[src/rtl/msi_pkg.sv]
// rtl/msi_pkg.sv - MSI line states, snoopy bus commands and CPU sequencer states
package msi_pkg;

  typedef enum logic [1:0] {
    INVALID  = 2'd0,
    SHARED   = 2'd1,
    MODIFIED = 2'd2
  } STATE_TYPE;

  // Five commands need three bits.
  typedef enum logic [2:0] {
    BUS_NONE           = 3'd0,
    BUS_READ           = 3'd1,
    BUS_READ_EXCLUSIVE = 3'd2,
    BUS_INVALIDATE     = 3'd3,
    BUS_WRITEBACK      = 3'd4
  } BusCommand;

  typedef enum logic [2:0] {
    IDLE       = 3'd0,
    ARBITRATE  = 3'd1,
    WRITEBACK  = 3'd2,
    FILL       = 3'd3,
    INVALIDATE = 3'd4,
    UPDATE     = 3'd5
  } ctrl_state_t;

endpackage

[src/rtl/msi_cpu_controller.sv]
// rtl/msi_cpu_controller.sv - CPU-side MSI sequencer: hits, victim write-back, fill, upgrade
import msi_pkg::*;

module msi_cpu_controller #(
  parameter int TAG_WIDTH    = 8,
  parameter int INDEX_WIDTH  = 4,
  parameter int OFFSET_WIDTH = 4,
  parameter int DATA_WIDTH   = 16,
  localparam int ADDRESS_WIDTH = TAG_WIDTH + INDEX_WIDTH + OFFSET_WIDTH
) (
  input  logic                     clock,
  input  logic                     reset,
  input  logic [ADDRESS_WIDTH-1:0] cpuAddress,
  input  logic                     cpuRead,
  input  logic                     cpuWrite,
  input  logic [DATA_WIDTH-1:0]    cpuDataIn,
  output logic [DATA_WIDTH-1:0]    cpuDataOut,
  output logic                     cpuFunctionComplete,
  output logic [INDEX_WIDTH-1:0]   cacheIndex,
  output logic [OFFSET_WIDTH-1:0]  cacheOffset,
  output logic [TAG_WIDTH-1:0]     cacheTagOut,
  input  logic [TAG_WIDTH-1:0]     cacheTagIn,
  input  logic [1:0]               cacheStateIn,
  output logic [1:0]               cacheStateOut,
  input  logic                     cacheHit,
  input  logic [DATA_WIDTH-1:0]    cacheDataIn,
  output logic [DATA_WIDTH-1:0]    cacheDataOut,
  output logic                     cacheWriteTag,
  output logic                     cacheWriteState,
  output logic                     cacheWriteData,
  output logic                     busRequest,
  input  logic                     busGrant,
  output BusCommand                busCommand,
  output logic [ADDRESS_WIDTH-1:0] busAddress,
  output logic [DATA_WIDTH-1:0]    busDataOut,
  input  logic [DATA_WIDTH-1:0]    busDataIn,
  output logic                     busRead,
  output logic                     busWrite,
  input  logic                     busFunctionComplete
);

  logic [TAG_WIDTH-1:0]    cpu_tag;
  logic [INDEX_WIDTH-1:0]  cpu_index;
  logic [OFFSET_WIDTH-1:0] cpu_offset;
  ctrl_state_t             state, next_state;
  logic [OFFSET_WIDTH-1:0] count;
  logic                    last_word;
  logic                    word_done;

  assign {cpu_tag, cpu_index, cpu_offset} = cpuAddress;
  assign last_word = (count == {OFFSET_WIDTH{1'b1}});
  assign word_done = busFunctionComplete && (state == WRITEBACK || state == FILL);

  // The word counter restarts on every state change, so the fill after a write-back starts at 0.
  always_ff @(posedge clock or posedge reset) begin
    if (reset) begin
      state <= IDLE;
      count <= '0;
    end else begin
      state <= next_state;
      if (next_state != state)
        count <= '0;
      else if (word_done)
        count <= count + 1'b1;
    end
  end

  always_comb begin
    next_state          = state;
    cpuDataOut          = '0;
    cpuFunctionComplete = 1'b0;
    cacheIndex          = '0;
    cacheOffset         = '0;
    cacheTagOut         = '0;
    cacheStateOut       = INVALID;
    cacheDataOut        = '0;
    cacheWriteTag       = 1'b0;
    cacheWriteState     = 1'b0;
    cacheWriteData      = 1'b0;
    busRequest          = 1'b0;
    busCommand          = BUS_NONE;
    busAddress          = '0;
    busDataOut          = '0;
    busRead             = 1'b0;
    busWrite            = 1'b0;
    // Outputs are combinational, so reset must force them low even while a request is held.
    if (!reset) begin
      cacheIndex  = cpu_index;
      cacheOffset = cpu_offset;
      cacheTagOut = cpu_tag;
      unique case (state)
        IDLE: begin
          if (cpuRead && cacheHit) begin
            cpuDataOut          = cacheDataIn;
            cpuFunctionComplete = 1'b1;
          end else if (cpuWrite && cacheHit && cacheStateIn == MODIFIED) begin
            cacheWriteData      = 1'b1;
            cacheDataOut        = cpuDataIn;
            cpuFunctionComplete = 1'b1;
          end else if (cpuRead || cpuWrite) begin
            next_state = ARBITRATE;
          end
        end
        ARBITRATE: begin
          busRequest = 1'b1;
          // The snooper may have invalidated the line while we waited for the grant.
          if (busGrant) begin
            if (cpuWrite && cacheHit && cacheStateIn == SHARED)
              next_state = INVALIDATE;
            else if (!cacheHit && cacheStateIn == MODIFIED)
              next_state = WRITEBACK;
            else
              next_state = FILL;
          end
        end
        WRITEBACK: begin
          busRequest  = 1'b1;
          busCommand  = BUS_WRITEBACK;
          cacheOffset = count;
          busAddress  = {cacheTagIn, cpu_index, count};
          busDataOut  = cacheDataIn;
          busWrite    = 1'b1;
          if (busFunctionComplete && last_word)
            next_state = FILL;
        end
        FILL: begin
          busRequest  = 1'b1;
          busCommand  = cpuWrite ? BUS_READ_EXCLUSIVE : BUS_READ;
          cacheOffset = count;
          busAddress  = {cpu_tag, cpu_index, count};
          busRead     = 1'b1;
          if (busFunctionComplete) begin
            cacheWriteData = 1'b1;
            cacheDataOut   = busDataIn;
            if (last_word)
              next_state = UPDATE;
          end
        end
        INVALIDATE: begin
          busRequest = 1'b1;
          busCommand = BUS_INVALIDATE;
          busAddress = cpuAddress;
          next_state = UPDATE;
        end
        UPDATE: begin
          cacheWriteTag   = 1'b1;
          cacheWriteState = 1'b1;
          cacheStateOut   = cpuWrite ? MODIFIED : SHARED;
          next_state      = IDLE;
        end
        default: next_state = IDLE;
      endcase
    end
  end

endmodule

[config.mk]
export PLATFORM = asap7
export DESIGN_NAME = msi_cpu_controller
export DESIGN_NICKNAME = d
export VERILOG_FILES = /design/src/rtl/msi_pkg.sv /design/src/rtl/msi_cpu_controller.sv
export SDC_FILE = /design/constraint.sdc
export NUM_CORES = 1
export LEC_CHECK = 0
export BUFFER_PORTS_ARGS = -buffer_cell BUFx2_ASAP7_75t_R
export CAP_MARGIN = 40
export CORE_MARGIN = 1
export CORE_UTILIZATION = 40
export CORNER = BC
export CTS_CLUSTER_DIAMETER = 10
export DETAILED_ROUTE_END_ITERATION = 10
export PLACE_DENSITY_LB_ADDON = 0.05
export SLEW_MARGIN = 10
export SYNTH_ARGS = -nofsm -noshare
export SYNTH_HDL_FRONTEND = slang
export SYNTH_SLANG_ARGS = --single-unit
[constraint.sdc]
# times in ps, capacitances in fF
create_clock -name clock -period 240 [get_ports clock]
set_input_delay 0 -clock clock [delete_from_list [all_inputs] [get_ports clock]]
set_output_delay 0 -clock clock [all_outputs]
set_load 2 [all_outputs]
* Word-level counts from Yosys, hierarchy flattened
Cells that the tools add are included.
Widths: inputs -> output; s select.
** Word-level totals
- Flip-flop bits (word level) :: 7
- Input port bits :: 81
- Output and inout bits :: 92
- Logic and storage cells :: 77
** Cells by class
- Add/sub/neg operators :: 1
- Eq/ne operators :: 9
- Multiplexer cells :: 51
- Reductions and logical operators :: 14
** Operators with widths (number)
- $mux 16 :: 10
- $pmux 16 s3 :: 1
- $pmux 16 s2 :: 1
- $mux 3 :: 10
- $mux 4 :: 5
- $mux 1 :: 16
- $pmux 3 s5 :: 1
- $pmux 3 s3 :: 1
- $mux 2 :: 4
- $mux 8 :: 1
- $logic_and 1x1->1 :: 7
- $eq 3x2->1 const B :: 2
- $eq 3x3->1 const B :: 2
- $add 4x1->4 const B :: 1
- $eq 4x4->1 const B :: 1
- $reduce_or 4->1 :: 1
- $eq 3x1->1 const B :: 1
- $logic_not 3->1 :: 1
- $ne 3x3->1 :: 1
- $eq 2x1->1 const B :: 1
- $eq 2x2->1 const B :: 1
- $logic_or 1x1->1 :: 2
- $pmux 1 s2 :: 1
- $reduce_bool 2->1 :: 1
- 2 further kinds :: 2

* Logic depth before layout (Yosys ltp)
- Depth in word-level cells :: 9
- Depth in mapped cells :: 6
- Mapped depth without buffers :: 5

* Worst setup path before layout
Ideal clock, no wire load.
- Path kind :: flip-flop to flip-flop
- Start point :: register state[2]
- End point :: register count[0]
- Setup time :: 15.0 ps
- Data arrival time :: 167.1 ps
- Data required time :: 225.0 ps
- Slack :: 57.9 ps
- Cell stages (with the launch flop) :: 6
- Cells stage by stage :: DFFASRHQNx1 -> INVx2 -> OR2x2 -> OR4x1 -> NAND3x1 -> AND4x1
** On the way
- Longest elaborated chain between the ends :: 7
- Elaborated cells on any way between the ends :: 19
** RTL lines
- from (decl) :: RTL line msi_cpu_controller.sv:45 : ctrl_state_t state, next_state;
- from (signal assigned) :: RTL line msi_cpu_controller.sv:60 : state <= next_state;
- $mux 3 :: RTL line msi_cpu_controller.sv:100 : end else if (cpuRead || cpuWrite) begin
- $mux 3 :: RTL line msi_cpu_controller.sv:96 : end else if (cpuWrite && cacheHit && cacheStateIn == MODIFIED) begin
- $mux 3 :: RTL line msi_cpu_controller.sv:93 : if (cpuRead && cacheHit) begin
- $pmux 3 s5 :: RTL line msi_cpu_controller.sv:91 : unique case (state)
- $mux 3 :: RTL line msi_cpu_controller.sv:87 : if (!reset) begin
- $ne 3x3->1 :: RTL line msi_cpu_controller.sv:61 : if (next_state != state)
- $mux 4 / $reduce_bool 2->1 (equally long branches)
- to (signal assigned) :: RTL line msi_cpu_controller.sv:64 : count <= count + 1'b1;
- to (decl) :: RTL line msi_cpu_controller.sv:46 : logic [OFFSET_WIDTH-1:0] count;
Parallel ways exist; a longest one is shown, timed or not.
A chain may end at the register's enable or synchronous reset.

* Worst setup path after layout
- Start point :: register state[2]
- End point :: output port busDataOut[10]
** On the way
- Longest elaborated chain between the ends :: 3
** RTL lines
- $eq 3x2->1 :: RTL line msi_cpu_controller.sv:91
- $mux 16 :: RTL line msi_cpu_controller.sv:91
- $mux 16 :: RTL line msi_cpu_controller.sv:87
- to (decl) :: RTL line msi_cpu_controller.sv:35 : output logic [DATA_WIDTH-1:0] busDataOut,
No other way between the ends.

==> results.md <==
Finish:
- Compared with the post-synthesis result, the final layout area differs by 57.90%.
- At the end of the flow, the number of nets in the layout was 467.
- The number of antenna diodes in the final layout is 0.
- The multi-input logic area is 18.39 um^2.
- The filler cells instantiated in the layout total 363.
- In the final layout, flip-flops and latches occupy 2.654 um^2.
- Of the cells placed in the final design, the portion with a size suffix greater than 1 is 0.6727.

Worst setup path:
- The maximum fanout along the worst path is 16.
- The setup check on the worst reg-to-reg path leaves a slack of 37 ps.
- The launching element type of the critical path is a register.
- For the worst setup path, the data required time is 240 ps.
- The critical path data arrival time is 232 ps.
- The worst setup path is captured at a primary output.
- The category of the critical setup timing path is register to primary output.

Synthesis:
- The most common flop cell mapped by yosys is DFFASRHQNx1.
- The per-instance average area after synthesis is 0.1085 um^2.
- The number of warning messages in the yosys log is 1.
- The number of synthesized register bits is 7.
- The share of flip-flops with an asynchronous set or reset is 1.000.
- By instance count, the leading cell after synthesis is AND2x2.
- Yosys attributes the largest share of cell area to AND2x2 (18%), AO32x1 (14%), DFFASRHQNx1 (11%).
- The number of different library cells in the post-synthesis netlist is 30.
- The number of instances in the synthesized netlist is 216.
- By count the netlist is led by AND2x2 (47), AO32x1 (28), AND3x1 (20).
- The share of synthesized area in the top cell type comes to 0.1754.
- The top cell type by total area after synthesis is AND2x2.
- The total standard cell area after synthesis is 23.45 um^2.
- The portion of the post-synthesis area used by sequential elements is 0.1132.

Clock tree:
- The number of resized instances in the post-cts repair step is 0.
- The number of CTS-inserted buffers is 3.
- TritonCTS built the clock tree.
- Buffers added to address setup during post-CTS repair amount to 0.
- The number of clock sinks is 7.
- The clock-pin slew of the registers on the worst-case setup and hold paths is 11 ps.
- The number of hold buffers added after CTS was 0.
- The cell sitting at the root of the clock tree is a BUFx2.
- At the later pin of the worst-skew pair, clock insertion delay measures 27 ps.
- The number of buffers on the longest clock path is 2.
- The maximum level of the CTS H-tree is 1.

STA:
- Final hold analysis gives a worst-case slack of 9.954 ps.
- For this run, the top clock speed supported by timing is 4.319 GHz.
- Setup violations remaining at the end of the flow were counted as 0.
- The worst clock skew is 1.150 ps.
- For the final routed database, the setup TNS stands at 0 ps.
- Subtracting the final worst setup slack from the clock period gives 231.5 ps.
- Setup repair after global routing left no endpoint under its margin.
- Measured against its own limit, the worst slew margin works out to 0.6607.
- For the pin with the worst max-slew slack, the measured transition is 108.6 ps.
- Of the available clock period, the critical path in the final layout requires 0.9647.
- The number of hold violations in the final report came to 0.
- The max-slew violation count came to 0.

Placed design:
- The quantity of I/O buffers inserted on ports is 172.
- The final weighted congestion in routability-driven placement is 0.6421.
- The detailed-placement wirelength estimate is 705.1 um.

Route:
- After detailed routing, the average wire length per cell comes to 1.918 um.
- For this run, design rule violations remaining after detail routing come to 0.
- The final layout contains routed wiring with a total length of 846 um.
- The number of antenna-violating nets in the routed design is 0.
- The detail-routed via count per cell is 6.476.
- Detailed routing inserted a total of 2856 vias.
- After the first detailed-routing iteration, the DRC count stood at 70.
- The pre-antenna-repair detailed-routing pass consisted of 4 iterations.

Floorplan:
- The die outline height is 9.655 um.
- The core region is 57.56 um^2.
- In this run the core area contains 28 standard-cell rows.
- The floorplan die width is 9.655 um.
- The die covers 93.22 um^2.
- During I/O placement, the number of pins put on the boundary was 173.
- The initial standard-cell utilization of the core is 0.4073.

Min path:
- The class of the worst hold path is primary input to register.

Status:
- The flow ran to the end, and the final reports show no timing, DRC or antenna violations.

Flow run:
- The number of violations of the max-capacitance limit is 0.

Power:
- The power density over the cells is 16910 nW/um^2.
- The leakage power figure is 0.02465 uW.
- The total power is 625.9 uW.
- IR analysis of the VDD net gives a maximum drop of 0.003432 V.

Global routing:
- For this run the aggregate overflow at the end of global routing stands at 0.
- The overall global routing resource usage is 0.1043.
- The first global-routing pass estimated 1239 um of wire.
- Entering global routing, the biggest net connects 56 pins.
- The number of global-route vias before repair is 2601.
-- logic make-up (layout without fill, tap and decap cells) --
family	after synthesis	after routing	synth area share
xor+xnor	4	4	0.02736
other cells	1	7	0.001866
compound gates	49	49	0.2481
flops	7	7	0.1132
buf+inv	33	196	0.1007
simple gates	122	122	0.5087
-- layout make-up --
type	instances	area share
Clock buffer	4	0.007877
Inverter	13	0.01615
Multi-Input combinational cell	175	0.4967
Sequential cell	7	0.07168
Tap cell	56	0.04411
Tie cell	7	0.008271
Timing Repair Buffer	179	0.3553
-- final timing paths --
path,cells after the start,end,from
worst max-delay path,5,busDataOut[10],state[2]$_DFF_PP0_
min in group asynchronous,3,state[0]$_DFF_PP0_,reset
max in group asynchronous,3,state[1]$_DFF_PP0_,reset
worst min register to register,2,state[1]$_DFF_PP0_,state[1]$_DFF_PP0_
worst max register to register,5,count[1]$_DFFE_PP0P_,state[2]$_DFF_PP0_
worst min-delay path,4,state[1]$_DFF_PP0_,busFunctionComplete
-- state kept, by name, summed over array words and instances, names as in the netlist --
signal	count
state	3
count	4
-- critical path, stage by stage (launching register included) --
cell and delay, ps:
DFFASRHQNx1 64, NAND2x2 30, NOR2x1 41, BUFx3 31, AND2x2 17, BUFx2 15
-- power breakdown --
group	internal [uW]	switching, uW
sequential	60.2	27.8
clock	21.9	16.4
combinational	253	247
-- metal layers --
layer / wire [um] / global-route usage
M7: 0 / 0
M6: 0 / 0
M5: 89 / 0.07001
M4: 105 / 0.02766
M3: 368 / 0.1906
M2: 282 / 0.2250
-- through the flow --
step / worst slack (ps) / instance area, um^2 / util / instances
3_3_place_gp: 43.26 / 36.73 / 0.6380 / 437
3_5_place_dp: 41.90 / 36.73 / 0.6380 / 437
4_1_cts: 10.94 / 37.02 / 0.6431 / 441
5_1_grt: 0.5867 / 37.02 / 0.6431 / 441
2_1_floorplan: 57.95 / 23.71 / - / 222
6_report: 8.476 / 37.02 / 0.6431 / 441
-- placed cells by master (no fill, tap or decap), types with 8 or more instances in the layout --
cell	Yosys	layout
AND2x2	47	47
AND2x4	9	9
AND3x1	20	20
AND4x1	8	8
AO32x1	28	28
AOI21x1	9	9
BUFx2	15	176
INVx1	11	11
NAND2x1	11	11
OR3x1	11	11
No activity file was read; power rests on OpenSTA's default activity.
